<file path="src/rtl/keypad_scanner.sv">
// keypad_scanner
//   Scans an N_ROWS x N_COLS matrix keypad. One column is driven low at a
//   time. The synchronized rows are sampled on the last dwell cycle of each
//   column. A detected key is debounced on press and again on release.
//   Each accepted key is reported exactly once.
// Ports:
//   clk_i        system clock, rising edge
//   rst_n_i      asynchronous active-low reset
//   row_i        raw keypad rows, active-low, asynchronous to clk_i
//   col_o        column drive, active-low, exactly one bit low
//   key_code_o   last accepted key, row*N_COLS + col
//   key_valid_o  one-cycle pulse on acceptance
//   key_held_o   high from acceptance until debounced release
module keypad_scanner #(
   parameter int N_ROWS          = 4,
   parameter int N_COLS          = 4,
   parameter int SCAN_CYCLES     = 1000,
   parameter int DEBOUNCE_CYCLES = 100000,
   localparam int CODE_W         = $clog2(N_ROWS*N_COLS)
) (
   input  logic              clk_i,
   input  logic              rst_n_i,
   input  logic [N_ROWS-1:0] row_i,
   output logic [N_COLS-1:0] col_o,
   output logic [CODE_W-1:0] key_code_o,
   output logic              key_valid_o,
   output logic              key_held_o
);

   localparam int RW      = (N_ROWS > 1) ? $clog2(N_ROWS) : 1;
   localparam int CW      = $clog2(N_COLS);
   localparam int CNT_MAX = (SCAN_CYCLES > DEBOUNCE_CYCLES) ? SCAN_CYCLES : DEBOUNCE_CYCLES;
   localparam int CNT_W   = $clog2(CNT_MAX + 1);

   localparam logic [CNT_W-1:0]  SCAN_LAST = CNT_W'(SCAN_CYCLES - 1);
   localparam logic [CNT_W-1:0]  DEB_LAST  = CNT_W'(DEBOUNCE_CYCLES - 1);
   localparam logic [CW-1:0]     COL_LAST  = CW'(N_COLS - 1);
   localparam logic [N_COLS-1:0] COL_ONE   = N_COLS'(1);

   typedef enum logic [1:0] {S_SCAN, S_DEBOUNCE, S_HELD, S_RELEASE} state_e;

   state_e              state_q;
   logic [N_ROWS-1:0]   sync1_q, sync2_q;
   logic [CW-1:0]       col_idx_q;
   logic [N_COLS-1:0]   col_q;
   logic [RW-1:0]       row_idx_q;
   logic [CNT_W-1:0]    cnt_q;
   logic [CODE_W-1:0]   code_q;
   logic                valid_q;
   logic                held_q;

   logic                key_any;
   logic [RW-1:0]       low_idx_d;
   logic                row_low;
   logic [CW-1:0]       col_idx_d;
   logic [N_COLS-1:0]   col_d;
   logic [CODE_W-1:0]   code_d;

   assign key_any = ~&sync2_q;
   assign row_low = ~sync2_q[row_idx_q];

   // Walk from the top row down so the lowest-index low row wins.
   always_comb begin
      low_idx_d = '0;
      for (int i = N_ROWS - 1; i >= 0; i--) begin
         if (!sync2_q[i]) low_idx_d = RW'(i);
      end
   end

   assign col_idx_d = (col_idx_q == COL_LAST) ? '0 : col_idx_q + 1'b1;
   assign col_d     = ~(COL_ONE << col_idx_d);
   assign code_d    = CODE_W'(int'(row_idx_q) * N_COLS + int'(col_idx_q));

   always_ff @(posedge clk_i or negedge rst_n_i) begin
      if (!rst_n_i) begin
         state_q   <= S_SCAN;
         sync1_q   <= '1;
         sync2_q   <= '1;
         col_idx_q <= '0;
         col_q     <= ~COL_ONE;
         row_idx_q <= '0;
         cnt_q     <= '0;
         code_q    <= '0;
         valid_q   <= 1'b0;
         held_q    <= 1'b0;
      end else begin
         sync1_q <= row_i;
         sync2_q <= sync1_q;
         valid_q <= 1'b0;
         case (state_q)
            S_SCAN: begin
               if (cnt_q == SCAN_LAST) begin
                  cnt_q <= '0;
                  if (key_any) begin
                     // Column stays where it is while the key is qualified.
                     row_idx_q <= low_idx_d;
                     state_q   <= S_DEBOUNCE;
                  end else begin
                     col_idx_q <= col_idx_d;
                     col_q     <= col_d;
                  end
               end else begin
                  cnt_q <= cnt_q + 1'b1;
               end
            end
            S_DEBOUNCE: begin
               if (!row_low) begin
                  cnt_q   <= '0;
                  state_q <= S_SCAN;
               end else if (cnt_q == DEB_LAST) begin
                  cnt_q   <= '0;
                  code_q  <= code_d;
                  valid_q <= 1'b1;
                  held_q  <= 1'b1;
                  state_q <= S_HELD;
               end else begin
                  cnt_q <= cnt_q + 1'b1;
               end
            end
            S_HELD: begin
               if (!row_low) begin
                  cnt_q   <= '0;
                  state_q <= S_RELEASE;
               end
            end
            S_RELEASE: begin
               if (row_low) begin
                  cnt_q   <= '0;
                  state_q <= S_HELD;
               end else if (cnt_q == DEB_LAST) begin
                  cnt_q   <= '0;
                  held_q  <= 1'b0;
                  state_q <= S_SCAN;
               end else begin
                  cnt_q <= cnt_q + 1'b1;
               end
            end
            default: begin
               cnt_q   <= '0;
               state_q <= S_SCAN;
            end
         endcase
      end
   end

   assign col_o       = col_q;
   assign key_code_o  = code_q;
   assign key_valid_o = valid_q;
   assign key_held_o  = held_q;

endmodule
</file>
<file path="config.mk">
export PLATFORM = asap7
export DESIGN_NAME = keypad_scanner
export DESIGN_NICKNAME = d
export VERILOG_FILES = /design/src/rtl/keypad_scanner.sv
export SDC_FILE = /design/constraint.sdc
export NUM_CORES = 1
export LEC_CHECK = 0
export ABC_AREA = 1
export BUFFER_PORTS_ARGS = -buffer_cell BUFx2_ASAP7_75t_R
export CAP_MARGIN = 20
export CORE_MARGIN = 0.5
export CORE_UTILIZATION = 61
export CORNER = WC
export CTS_CLUSTER_DIAMETER = 20
export DETAILED_ROUTE_END_ITERATION = 10
export PLACE_DENSITY = 0.82
export SLEW_MARGIN = 5
export SYNTH_ARGS = -nofsm -noshare
export SYNTH_HDL_FRONTEND = slang
export SYNTH_SLANG_ARGS = --single-unit
</file>
<file path="constraint.sdc">
# times in ps, capacitances in fF
create_clock -name clk_i -period 447 [get_ports clk_i]
set_clock_uncertainty 10 [all_clocks]
set_input_delay 44.7 -clock clk_i [delete_from_list [all_inputs] [get_ports clk_i]]
set_output_delay 44.7 -clock clk_i [all_outputs]
set_load 2 [all_outputs]
</file>
# --- Word level (Yosys, flattened, before mapping) ---
# Cells that the tools add are included.
word_totals:
  out_inout_bits: 10
  elab_cells: 70
  input_bits: 6
  register_bits: 41
classes:
  n_lt_le_gt_ge: 1
  muxes: 29
  n_eq_ne: 15
  bitwise_logic: 3
  addsub: 3
  n_shift: 1
  n_reduce_logical: 8
op_table:
  columns: ["operator", "n"]
  rows:
  - ["17-bit 2-to-1 mux", 5]
  - ["17-bit one-hot mux with 4 select lines", 1]
  - ["2-bit 2-to-1 mux", 12]
  - ["17-bit by 1-bit adder with 17-bit output, second input constant", 1]
  - ["17-bit by 10-bit == test with 1-bit output, second input constant", 1]
  - ["17-bit == test, second input constant", 1]
  - ["2-bit inequality test, second input constant", 7]
  - ["5-bit AND reduction", 2]
  - ["1-bit 2-to-1 mux", 8]
  - ["2-bit one-hot mux with 4 select lines", 1]
  - ["2-bit == test, second input constant", 3]
  - ["3-bit inequality test, second input constant", 2]
  - ["3-bit AND reduction", 2]
  - ["6-bit AND reduction", 1]
  - ["4-bit by 2-bit adder with 4-bit output", 1]
  - ["4-bit inverter", 1]
  - ["4-bit AND reduction", 1]
  - ["1-bit by 2-bit left shift with 4-bit output, first input constant", 1]
  - ["2-bit by 3-bit less-than comparator with 1-bit output, second input constant", 1]
  - ["2-bit by 1-bit adder with 2-bit output, second input constant", 1]
  - ["1-bit binary-select mux with 2-bit select", 1]
  - ["2-bit by 1-bit == test with 1-bit output, second input constant", 1]
  - ["2-bit logical NOT", 1]
  - ["1-bit inverter", 2]
  - ["other kinds (2)", 2]

# --- Logic depth before layout (Yosys ltp) ---
# Gate-level depths: netlist (run 1).
depth:
  ltp_word: 4
  depth_mapped: 11
  mapped_depth_nobuf: 10

# --- Worst setup path after synthesis (run 1) ---
# OpenSTA, ideal clock, no wires.
synth_path:
  path_type: "register to register"
  startpoint: "reg cnt_q[3]"
  endpoint: "reg cnt_q[13]"
  slack_ps: 26.8
  stages_incl_launch_ff: 9
  arrival_time_ps: 369.5
  setup_ps: 40.8
  n_path_buf: 0
  required_ps: 396.2
  synth_period_minus_slack_ps: 420.2
  cell_sequence: "DFFASRHQNx1 > NOR2x1 > NAND2x2 > INVx1 > NAND2x2 > NOR2x2 > AND2x4 > XOR2x2 > OAI22x1"
synth_via:
  elab_chain_len: 4
  elab_cells_between_ends: 8
  classes_between: "add/sub (1); eq/ne (2); mux (5)"
synth_rtl:
  columns: ["element", "line", "source"]
  rows:
  - ["from (decl)", "47", "logic [CNT_W-1:0] cnt_q;"]
  - ["from (signal assigned)", "103", "cnt_q <= cnt_q + 1'b1;"]
  - ["from (signal assigned)", "117", "cnt_q <= cnt_q + 1'b1;"]
  - ["from (signal assigned)", "135", "cnt_q <= cnt_q + 1'b1;"]
  - ["17-bit by 1-bit adder with 17-bit output or 17-bit == test (tied branches)", null, null]
  - ["17-bit 2-to-1 mux", "110, 130", null]
  - ["17-bit 2-to-1 mux (on tied branches)", "127, 107", null]
  - ["17-bit one-hot mux with 4 select lines *", "90", "case (state_q)"]
# Every way passes the cells marked *; elsewhere a longest branch is shown, timed or not.
# A chain may end at the register's enable or synchronous reset.

# --- Final worst setup path (run 1) ---
layout_path:
  startpoint: "reg cnt_q[13]"
  endpoint: "reg cnt_q[2]"
layout_via:
  elab_chain_len: 4
  elab_cells_between_ends: 7
  classes_between: "eq/ne (2); mux (5)"
layout_rtl:
  columns: ["element", "line"]
  rows:
  - ["17-bit == test", "110, 130"]
  - ["17-bit 2-to-1 mux", "110, 130"]
  - ["17-bit 2-to-1 mux (on tied branches)", "127, 107"]
  - ["17-bit one-hot mux with 4 select lines *", "90"]
# Marked as above.

==> impl_metrics.env, run 1 <==
export IMPL_outcome="finished clean"
export IMPL_coreArea_um2=61.7
export IMPL_reg2reg_depth=8
export IMPL_grt_max_degree=27
export IMPL_num_nets_final=376
export IMPL_multi_input_area_um2=19.3
export IMPL_yosysTopAreaCellShare_pct=40.5
export IMPL_syn_instance_count=273
export IMPL_power_frac_comb_pct=42.7
export IMPL_ys_seq_elements=41
export IMPL_cp_depth=8
export IMPL_fmax_mhz=2310
export IMPL_clk_path_buf_depth=2
export IMPL_ir_drop_mv=1.50
export IMPL_regArea_um2=15.5
export IMPL_p_switching_uw=88.3
export IMPL_routed_wl_um=632
export IMPL_via_per_inst=5.86
export IMPL_post_route_min_period_ps=432
export IMPL_cts_root_buffer="BUFx2"
export IMPL_finish_instance_area_um2=45.6
export IMPL_synth_xor_xnor_area_share_pct=6.28
export IMPL_wl_m3_um=341
export IMPL_numCtsBuffers=5
export IMPL_critPathArrivalTime_ps=480
export IMPL_finalHoldViolations=0
export IMPL_htree_levels=2
export IMPL_path_class="reg2reg"
export IMPL_finalSetupTns_ps=0
export IMPL_rsz0062_at_grt="no"
export IMPL_layoutNonFillerInstCount=429
export IMPL_tightest_slew_ps=199
export IMPL_area_delta_synth_final_pct=19.0
export IMPL_synth_compound_area_share_pct=13.8
export IMPL_dieWidth_um=8.93
export IMPL_wl_m2_um=234
export IMPL_powerDensity_nw_per_um2=4340
export IMPL_max_stage_delay_ps=114
export IMPL_row_count=29
export IMPL_cts_sinks=41
export IMPL_crit_fanout=7
export IMPL_period_share_pct=96.7
export IMPL_synth_top_area_cell="DFFASRHQNx1"
export IMPL_syn_area_per_cell_um2=0.140
export IMPL_maxSlewViolCount=0
export IMPL_drt_antenna_violating_nets=0
export IMPL_grt_pass1_wl_um=1070
export IMPL_buffer_ports_inserted=15
export IMPL_synth_comb_area_leader="simple AND/OR/NAND/NOR gates"
export IMPL_pwr_share_seq_pct=35.3
export IMPL_required_ps=495
export IMPL_floorplan_initialDensity_pct=62.1
export IMPL_final_layout_size_suffix_gt1_share_pct=29.9
export IMPL_power_internal_uw=109
export IMPL_synth_distinct_cells=29
export IMPL_yosys_top_cells_area="DFFASRHQNx1 41%, NAND2x1 8.9%, NOR2x1 7.1%, XOR2x2 5.0%, INVx1 4.8%"
export IMPL_p_leak_uw=0.474
export IMPL_num_vias=2516
export IMPL_synthAdderAreaFrac_pct=0
export IMPL_crit_buf_inv=0
export IMPL_wl_m4_um=42
export IMPL_ys_warn_count=1
export IMPL_routabilityCongestion=0.543
export IMPL_post_dp_cell_area_um2=43.5
export IMPL_critPathLaunchType="flop"
export IMPL_grt_pass1_vias=2396
export IMPL_drc=0
export IMPL_post_route_util_pct=73.9
export IMPL_cpMostUsedCell="NAND2x1"
export IMPL_cts_tree="done"
export IMPL_wl_per_cell_um=1.47
export IMPL_drt_iter0_drc=70
export IMPL_hold_path_class="in2async"
export IMPL_clkPwrFrac_pct=22.0
export IMPL_finalSetupViolCount=0
export IMPL_fill_cells=336
export IMPL_cpLargestDelayFamily="simple AND/OR/NAND/NOR gates"
export IMPL_dp_hpwl_um=467
export IMPL_p_sw_share_pct=44.6
export IMPL_synth_simple_area_share_pct=30.4
export IMPL_path_clk_slew_ps=69
export IMPL_grt_overflow=0
export IMPL_dp_cells=401
export IMPL_firstDrtPassIters=3
export IMPL_critPathCaptureType="flop"
export IMPL_die_y_um=8.93
export IMPL_die_area_um2=79.7
export IMPL_ioPinCount=16
export IMPL_p_total_uw=198
export IMPL_cpMaxStageDelayCell="DFFASRHQNx1"
export IMPL_grt_usage_pct=11.0
export IMPL_ys_seq_area_share_pct=40.5
export IMPL_path_cells="NAND2x1 > NOR2x1 > NAND2x1 > NOR2x1 > AOI21x1 > NOR2x2 > NAND2x1 > AND2x2"
export IMPL_netlist_area_um2=38.3
export IMPL_maxCapViolCount=0
export IMPL_insertedDiodeCount=0
export IMPL_slew_headroom_pct=37.7
export IMPL_clk_latency_ps=86
-- worst reg2reg max path: stages, from the launching register on --
cell         delay [ps]
DFFASRHQNx1         114
NAND2x1              43
NOR2x1               32
NAND2x1              33
NOR2x1               26
AOI21x1              37
NOR2x2               40
NAND2x1              34
AND2x2               37
-- metal layers --
layer	track usage [%]	up-vias	part of all wire [%]
M5	2.85	0	2.1
M3	23.3	115	54
M2	25.3	1386	37
M7	0	-	0
M1	-	999	-
M4	2.16	16	6.6
M6	0	0	0
-- cell type report --
| cell class | count | share of cell area (%) |
|---|---|---|
| multi-input combinational | 176 | 42.4 |
| sequential | 41 | 34.1 |
| timing repair buffer | 59 | 9.81 |
| inverter | 46 | 4.70 |
| tie | 41 | 3.93 |
| tap | 58 | 3.71 |
| clock buffer | 5 | 0.799 |
| clock inverter | 3 | 0.575 |
-- power groups by stage --
stage	Sequential, uW	Combinational, uW	Clock (uW)
3_3_place_gp	71.5	75.6	0
6_report	69.9	84.5	43.4
5_1_grt	70.4	88.3	46.3
3_5_place_dp	71.6	76.4	0
2_1_floorplan	72.7	64.7	0
4_1_cts	69.8	78.4	43.4
-- Yosys cell counts, drive strengths merged --
cell type,number
INV,46
NAND2,45
DFFASRHQN,41
NOR2,38
AO21,18
OAI22,12
XOR2,12
OAI21,10
BUF,9
AND2,8
AND3,7
AOI21,6
NAND3,5
NOR3,4
OR3,4
AND4,3
XNOR2,3
OA21,1
TIEHI,1
-- through the flow --
step / setup slack, ps / hold WS (ps)
global route: 3.90 / 9.57
finish: 14.8 / 17.6
global placement: 23.2 / 41.4
detailed placement: 15.5 / 41.6
floorplan: 26.8 / -8.14
CTS: 6.16 / 15.8
-- placed cells by master, fill, tap and decap left out, types with 3 or more instances in the layout --
cell and count:
AND2x2 7, AND3x1 7, AO21x1 18, AOI21x1 6, BUFx2 60, DFFASRHQNx1 41
INVx1 41, INVx2 4, NAND2x1 39, NAND2x2 6, NAND3x1 5, NOR2x1 31
NOR2x2 7, NOR3x1 3, OAI21x1 10, OAI22x1 12, OR3x1 4, TIEHIx1 41
XNOR2x2 3, XOR2x2 12
-- registers in the layout (all words and copies together) (netlist names) --
name,cells
state_q,2
col_idx_q,2
sync1_q,4
key_code_o,4
cnt_q,17
key_valid_o,1
row_idx_q,2
sync2_q,4
col_o,4
key_held_o,1
-- timing repair --
action                                  4_1_cts  5_1_grt
hold buffers                                 15        0
setup buffers                                 0        5
resized for setup                             0        2
endpoints found under the setup margin        0       13
hold endpoints to repair                     20        0
-- final timing paths --
path | from | endpoint | slack (ps)
worst max-delay path | cnt_q[13]$_DFFE_PN0P_ | cnt_q[2]$_DFFE_PN0P_ | 15
worst min-delay path | rst_n_i | key_code_o[1]$_DFFE_PN0P_ | 18
worst max register to register | cnt_q[13]$_DFFE_PN0P_ | cnt_q[2]$_DFFE_PN0P_ | 15
worst min register to register | sync1_q[2]$_DFF_PN1_ | sync2_q[2]$_DFF_PN1_ | 50
max in group asynchronous | rst_n_i | cnt_q[8]$_DFFE_PN0P_ | 260
min in group clk_i | row_i[1] | sync1_q[1]$_DFF_PN1_ | 18
-- cell families after synthesis --
group,Yosys count
DFF,41
AOI/OAI and AO/OA,47
other,1
buffers and inverters,55
xor gates and xnor gates,15
and+or+nand+nor,114
No activity file was read; power rests on OpenSTA's default activity.
==> run 2, diff against run 1 <==
--- a/config.mk
+++ b/config.mk
@@ -8,12 +8,15 @@
 export ABC_AREA = 1
 export BUFFER_PORTS_ARGS = -buffer_cell BUFx2_ASAP7_75t_R
 export CAP_MARGIN = 20
+export CELL_PAD_IN_SITES_DETAIL_PLACEMENT = 0
+export CELL_PAD_IN_SITES_GLOBAL_PLACEMENT = 2
 export CORE_MARGIN = 0.5
-export CORE_UTILIZATION = 61
+export CORE_UTILIZATION = 42
 export CORNER = WC
 export CTS_CLUSTER_DIAMETER = 20
 export DETAILED_ROUTE_END_ITERATION = 10
-export PLACE_DENSITY = 0.82
+export PLACE_DENSITY_LB_ADDON = 0.1
+export RECOVER_POWER = 100
 export SLEW_MARGIN = 5
 export SYNTH_ARGS = -nofsm -noshare
 export SYNTH_HDL_FRONTEND = slang
==> run 2 against run 1 <==
First-iteration DRC count decreased by 66%. Via count down 1.9%. Count of clock-buffer cells in the layout did not move. Combinational power down 4.3%. Critical path depth stayed put. Highest routed layer unchanged.
==> impl_metrics.env, run 2 (synthesis results as in run 1) <==
export IMPL_tightest_slew_ps=126
export IMPL_outcome="finished clean"
export IMPL_finalHoldViolations=0
export IMPL_cpMaxStageDelayCell="DFFASRHQNx1"
export IMPL_required_ps=491
export IMPL_insertedDiodeCount=0
export IMPL_postLayoutSetupSlackWorst_ps=15.7
export IMPL_largest_register_ffs=17
export IMPL_coreArea_um2=89.8
export IMPL_area_delta_synth_final_pct=19.5
export IMPL_timing_hold_ws_ps=5.95
export IMPL_p_total_uw=195
export IMPL_clkPwrFrac_pct=22.5
export IMPL_critPathLaunchType="flop"
export IMPL_num_nets_final=374
export IMPL_p_leak_uw=0.470
export IMPL_crit_fanout=4
export IMPL_die_y_um=10.6
export IMPL_top_usage_layer="M2"
export IMPL_p_sw_share_pct=45.0
export IMPL_die_area_um2=111
export IMPL_path_class="reg2reg"
export IMPL_routabilityCongestion=0.526
export IMPL_path_clk_slew_ps=69
export IMPL_drc=0
export IMPL_hold_path_class="in2async"
export IMPL_clk_path_buf_depth=2
export IMPL_rsz0062_at_grt="yes"
export IMPL_finalSetupTns_ps=0
export IMPL_dp_hpwl_um=487
export IMPL_slew_headroom_pct=60.5
export IMPL_dieWidth_um=10.6
export IMPL_mostFrequentLayoutCells="59 x BUFx2, 41 x INVx1, 41 x DFFASRHQNx1, 41 x TIEHIx1, 39 x NAND2x1"
export IMPL_top_register="cnt_q"
export IMPL_buffer_ports_inserted=15
export IMPL_finalSetupViolCount=0
export IMPL_r2r_start="cnt_q[0]$_DFFE_PN0P_"
export IMPL_grt_usage_pct=7.77
export IMPL_drt_iter0_drc=24
export IMPL_row_count=35
export IMPL_fmax_mhz=2320
export IMPL_fill_cells=529
export IMPL_crit_buf_inv=1
export IMPL_worstSetupStartpoint="cnt_q[0]$_DFFE_PN0P_"
export IMPL_pwr_share_seq_pct=36.0
export IMPL_cpMostUsedCell="NAND2x2"
export IMPL_clk_latency_ps=86
export IMPL_ir_drop_mv=1.33
export IMPL_num_vias=2467
export IMPL_power_internal_uw=107
export IMPL_cpLargestDelayFamily="simple AND/OR/NAND/NOR gates"
export IMPL_maxCapViolCount=0
export IMPL_critPathArrivalTime_ps=476
export IMPL_maxSlewViolCount=0
export IMPL_via_per_inst=5.62
export IMPL_powerDensity_nw_per_um2=4260
export IMPL_max_stage_delay_ps=118
export IMPL_routed_wl_um=645
export IMPL_wl_per_cell_um=1.47
export IMPL_firstDrtPassIters=3
export IMPL_final_layout_size_suffix_gt1_share_pct=29.5
export IMPL_htree_levels=2
export IMPL_grtUsagem4_pct=1.61
export IMPL_power_frac_comb_pct=41.5
export IMPL_grt_max_degree=18
export IMPL_numCtsBuffers=5
export IMPL_cts_tree="done"
export IMPL_critPathCaptureType="flop"
export IMPL_drt_antenna_violating_nets=0
export IMPL_path_cells="NOR2x1 > NAND2x2 > INVx2 > NAND2x2 > NOR2x2 > AND2x4 > XOR2x2 > OAI22x1"
export IMPL_grt_pass1_wl_um=1100
export IMPL_grtUsagem2_pct=19.9
export IMPL_grt_pass1_vias=2342
export IMPL_cts_root_buffer="BUFx2"
export IMPL_cts_sinks=41
export IMPL_grt_overflow=0
export IMPL_floorplan_initialDensity_pct=42.7
export IMPL_p_switching_uw=87.8
export IMPL_m3_usage_pct=14.8
export IMPL_dpl_worst_slack_ps=10.3
export IMPL_ioPinCount=16
export IMPL_post_route_min_period_ps=431
export IMPL_period_share_pct=96.5
export IMPL_mostFrequentLayoutCell="BUFx2"
==> run 2: cell count changes in the layout (fill, tap and decap cells not counted), sizes merged <==
cell,change
BUF,-2
==> run 2: path summary, 6_finish.rpt <==
path / end / slack [ps] / depth (start not counted)
worst max-delay path: cnt_q[13]$_DFFE_PN0P_ / 16 / 8
worst min-delay path: col_o[3]$_DFFE_PN1P_ / 6 / 3
worst max register to register: cnt_q[13]$_DFFE_PN0P_ / 16 / 8
worst min register to register: sync2_q[0]$_DFF_PN1_ / 50 / 1
max in group asynchronous: key_code_o[2]$_DFFE_PN0P_ / 289 / 4
min in group clk_i: sync1_q[0]$_DFF_PN1_ / 15 / 4
==> run 2: timing repair <==
| action | in CTS | in global routing |
|---|---|---|
| setup buffers | 0 | 5 |
| gates resized for setup | 1 | 0 |
| pin swaps | 0 | 2 |
| hold buffers | 15 | 0 |
| hold endpoints to repair | 24 | 0 |
| endpoints found under the setup margin | 2 | 18 |
==> run 2: power groups by stage <==
| stage | logic [uW] | clock network [uW] | registers (uW) |
|---|---|---|---|
| floorplan | 64.7 | 0 | 72.7 |
| global placement | 76.0 | 0 | 72.0 |
| detailed placement | 75.7 | 0 | 72.0 |
| CTS | 77.7 | 44.4 | 70.2 |
| global route | 85.5 | 46.9 | 70.7 |
| finish | 80.9 | 43.9 | 70.2 |
==> run 2: final cells by class <==
cell class | instances | area (um2) | share of cell area [%]
multi-input combinational | 176 | 19.3 | 42.2
sequential | 41 | 15.5 | 33.9
timing repair buffer | 57 | 4.32 | 9.42
inverter | 46 | 2.14 | 4.68
tap | 70 | 2.04 | 4.46
tie | 41 | 1.79 | 3.92
clock buffer | 5 | 0.365 | 0.796
clock inverter | 3 | 0.262 | 0.573
==> run 2: worst min-delay path: cells and delay by family <==
kind	cells	cell delay, ps
buffers and inverters	3	100
==> run 2: per-stage QoR <==
| stage | area (um2) | utilization, % | instances |
|---|---|---|---|
| 2_1_floorplan | 40.1 | - | 313 |
| 3_3_place_gp | 43.7 | 48.7 | 411 |
| 3_5_place_dp | 43.7 | 48.7 | 411 |
| 4_1_cts | 45.4 | 50.6 | 434 |
| 5_1_grt | 45.8 | 51.0 | 439 |
| 6_report | 45.8 | 51.0 | 439 |
==> run 2: layer usage <==
metal  wire [um]  share of wire (%)  up-vias
M2           298                 46     1379
M3           307                 48       73
M7             0                  0        -
M1             -                  -      995
M5            13                2.0        0
M4            25                3.9       20
M6             0                  0        0
==> run 3, diff against run 2 <==
--- a/config.mk
+++ b/config.mk
@@ -11,7 +11,7 @@
 export CELL_PAD_IN_SITES_DETAIL_PLACEMENT = 0
 export CELL_PAD_IN_SITES_GLOBAL_PLACEMENT = 2
 export CORE_MARGIN = 0.5
-export CORE_UTILIZATION = 42
+export CORE_UTILIZATION = 40
 export CORNER = WC
 export CTS_CLUSTER_DIAMETER = 20
 export DETAILED_ROUTE_END_ITERATION = 10
==> run 3 against run 2 <==
Critical path depth is 1 higher. Count of clock-buffer cells in the layout is 2 higher. Setup slack got worse by 1.3 ps. Critical endpoint is now cnt_q[16]$_DFFE_PN0P_. Combinational power shrank 4.7%. Maximum frequency shrank 0.29%. Non-clock buffer count fell by 2. Register-to-register slack about the same.
==> impl_metrics.env, run 3 (synthesis results as in run 1) <==
export IMPL_dieWidth_um=10.8
export IMPL_wl_m3_um=311
export IMPL_max_stage_delay_ps=105
export IMPL_critPathLaunchType="flop"
export IMPL_wl_m4_um=29
export IMPL_cts_sinks=41
export IMPL_coreArea_um2=94.5
export IMPL_cpMaxStageDelayCell="DFFASRHQNx1"
export IMPL_num_vias=2460
export IMPL_ir_drop_mv=1.72
export IMPL_finalHoldViolations=0
export IMPL_highest_layer="M5"
export IMPL_htree_levels=2
export IMPL_slew_headroom_pct=21.2
export IMPL_numCtsBuffers=5
export IMPL_routabilityCongestion=0.536
export IMPL_mostFrequentLayoutCell="BUFx2"
export IMPL_critPathArrivalTime_ps=471
export IMPL_post_route_min_period_ps=433
export IMPL_buffer_ports_inserted=15
export IMPL_drt_iter0_drc=55
export IMPL_tightest_slew_ps=252
export IMPL_p_leak_uw=0.479
export IMPL_drc=0
export IMPL_period_share_pct=96.8
export IMPL_cts_tree="done"
export IMPL_fill_cells=510
export IMPL_firstDrtPassIters=2
export IMPL_clk_latency_ps=82
export IMPL_path_class="reg2reg"
export IMPL_grt_overflow=0
export IMPL_grt_usage_pct=7.51
export IMPL_mostFrequentLayoutCells="54 x BUFx2, 42 x INVx1, 41 x DFFASRHQNx1, 41 x TIEHIx1, 40 x NAND2x1"
export IMPL_crit_fanout=6
export IMPL_grt_pass1_vias=2293
export IMPL_grt_pass1_wl_um=1080
export IMPL_insertedDiodeCount=0
export IMPL_wl_m2_um=286
export IMPL_critPathCaptureType="flop"
export IMPL_grt_max_degree=33
export IMPL_num_nets_final=372
export IMPL_row_count=36
export IMPL_ioPinCount=16
export IMPL_path_cells="BUFx6f > OAI21x1 > NOR2x1 > OAI21x1 > NAND2x1 > NOR2x2 > NOR2x2 > BUFx2 > OAI22x1"
export IMPL_maxCapViolCount=0
export IMPL_post_route_util_pct=48.6
export IMPL_final_layout_size_suffix_gt1_share_pct=28.6
export IMPL_wl_per_cell_um=1.46
export IMPL_dp_hpwl_um=496
export IMPL_largest_register_ffs=17
export IMPL_reg2reg_depth=9
export IMPL_hold_path_class="in2async"
export IMPL_maxSlewViolCount=0
export IMPL_cts_root_buffer="BUFx2"
export IMPL_fmax_mhz=2310
export IMPL_required_ps=486
export IMPL_routed_wl_um=641
export IMPL_rsz0062_at_grt="no"
export IMPL_via_per_inst=5.60
export IMPL_die_area_um2=116
export IMPL_outcome="finished clean"
export IMPL_clk_path_buf_depth=2
export IMPL_floorplan_initialDensity_pct=40.6
export IMPL_top_register="cnt_q"
export IMPL_die_y_um=10.8
export IMPL_area_delta_synth_final_pct=19.9
export IMPL_drt_antenna_violating_nets=0
export IMPL_finalSetupTns_ps=0
export IMPL_powerDensity_nw_per_um2=4360
export IMPL_path_clk_slew_ps=63
export IMPL_finalSetupViolCount=0
## run 3: cell types whose count changed in the layout (fill, tap and decap cells not counted), sizes merged
cell  previous run  this run
INV             49        47
## run 3: critical path: cells and delay by family, from the launching register on
kind / cells / cell delay, ps
and+or+nand+nor: 4 / 112
buffers and inverters: 2 / 90
AOI/OAI and AO/OA: 3 / 81
DFF: 1 / 105
## run 3: stage by stage
| step | setup slack, ps | total power, uW | cell area (um2) | hold WS (ps) | instances |
|---|---|---|---|---|---|
| after global routing | 1.12 | 209 | 46.0 | 7.11 | 439 |
| after detailed placement | 17.4 | 147 | 43.8 | 41.6 | 415 |
| final | 14.5 | 200 | 46.0 | 8.00 | 439 |
| after CTS | 4.41 | 201 | 45.6 | 10.0 | 436 |
| after floorplan | 26.8 | 137 | 40.1 | -8.14 | 313 |
| after global placement | 17.3 | 147 | 43.8 | 41.5 | 415 |
## run 3: routing by layer
layer | track usage, % | vias up
M3 | 14.6 | 72
M5 | 1.55 | 0
M6 | 0 | 0
M1 | - | 991
M4 | 1.64 | 16
M2 | 19.0 | 1381
M7 | 0 | -
## run 3: what timing repair did
item | in CTS | in global routing
gates resized for setup | 0 | 8
hold buffers | 13 | 0
endpoints found under the setup margin | 0 | 18
setup buffers | 0 | 3
hold endpoints to repair | 24 | 0
## run 3: final timing paths
check                      slack, ps                     start                  endpoint
max                               14  row_idx_q[0]$_DFFE_PN0P_     cnt_q[16]$_DFFE_PN0P_
min                                8                   rst_n_i  row_idx_q[1]$_DFFE_PN0P_
max reg2reg                       14  row_idx_q[0]$_DFFE_PN0P_     cnt_q[16]$_DFFE_PN0P_
min reg2reg                       48      sync1_q[0]$_DFF_PN1_      sync2_q[0]$_DFF_PN1_
max in group asynchronous        264                   rst_n_i     cnt_q[13]$_DFFE_PN0P_
min in group clk_i                20                  row_i[3]      sync1_q[3]$_DFF_PN1_
## run 3: area by class of cell
class / count / area [um2] / share of cell area [%]
tap: 72 / 2.10 / 4.57
sequential: 41 / 15.5 / 33.8
clock buffer: 7 / 0.744 / 1.62
tie: 41 / 1.79 / 3.90
timing repair buffer: 55 / 4.27 / 9.30
multi-input combinational: 176 / 19.3 / 41.9
clock inverter: 1 / 0.102 / 0.222
inverter: 46 / 2.13 / 4.63
## run 3: power by group
part	switching, uW	leakage (uW)	internal [uW]
registers	7.79	0.0815	62.9
logic	47.2	0.383	29.6
clock network	28.8	0.0140	23.5
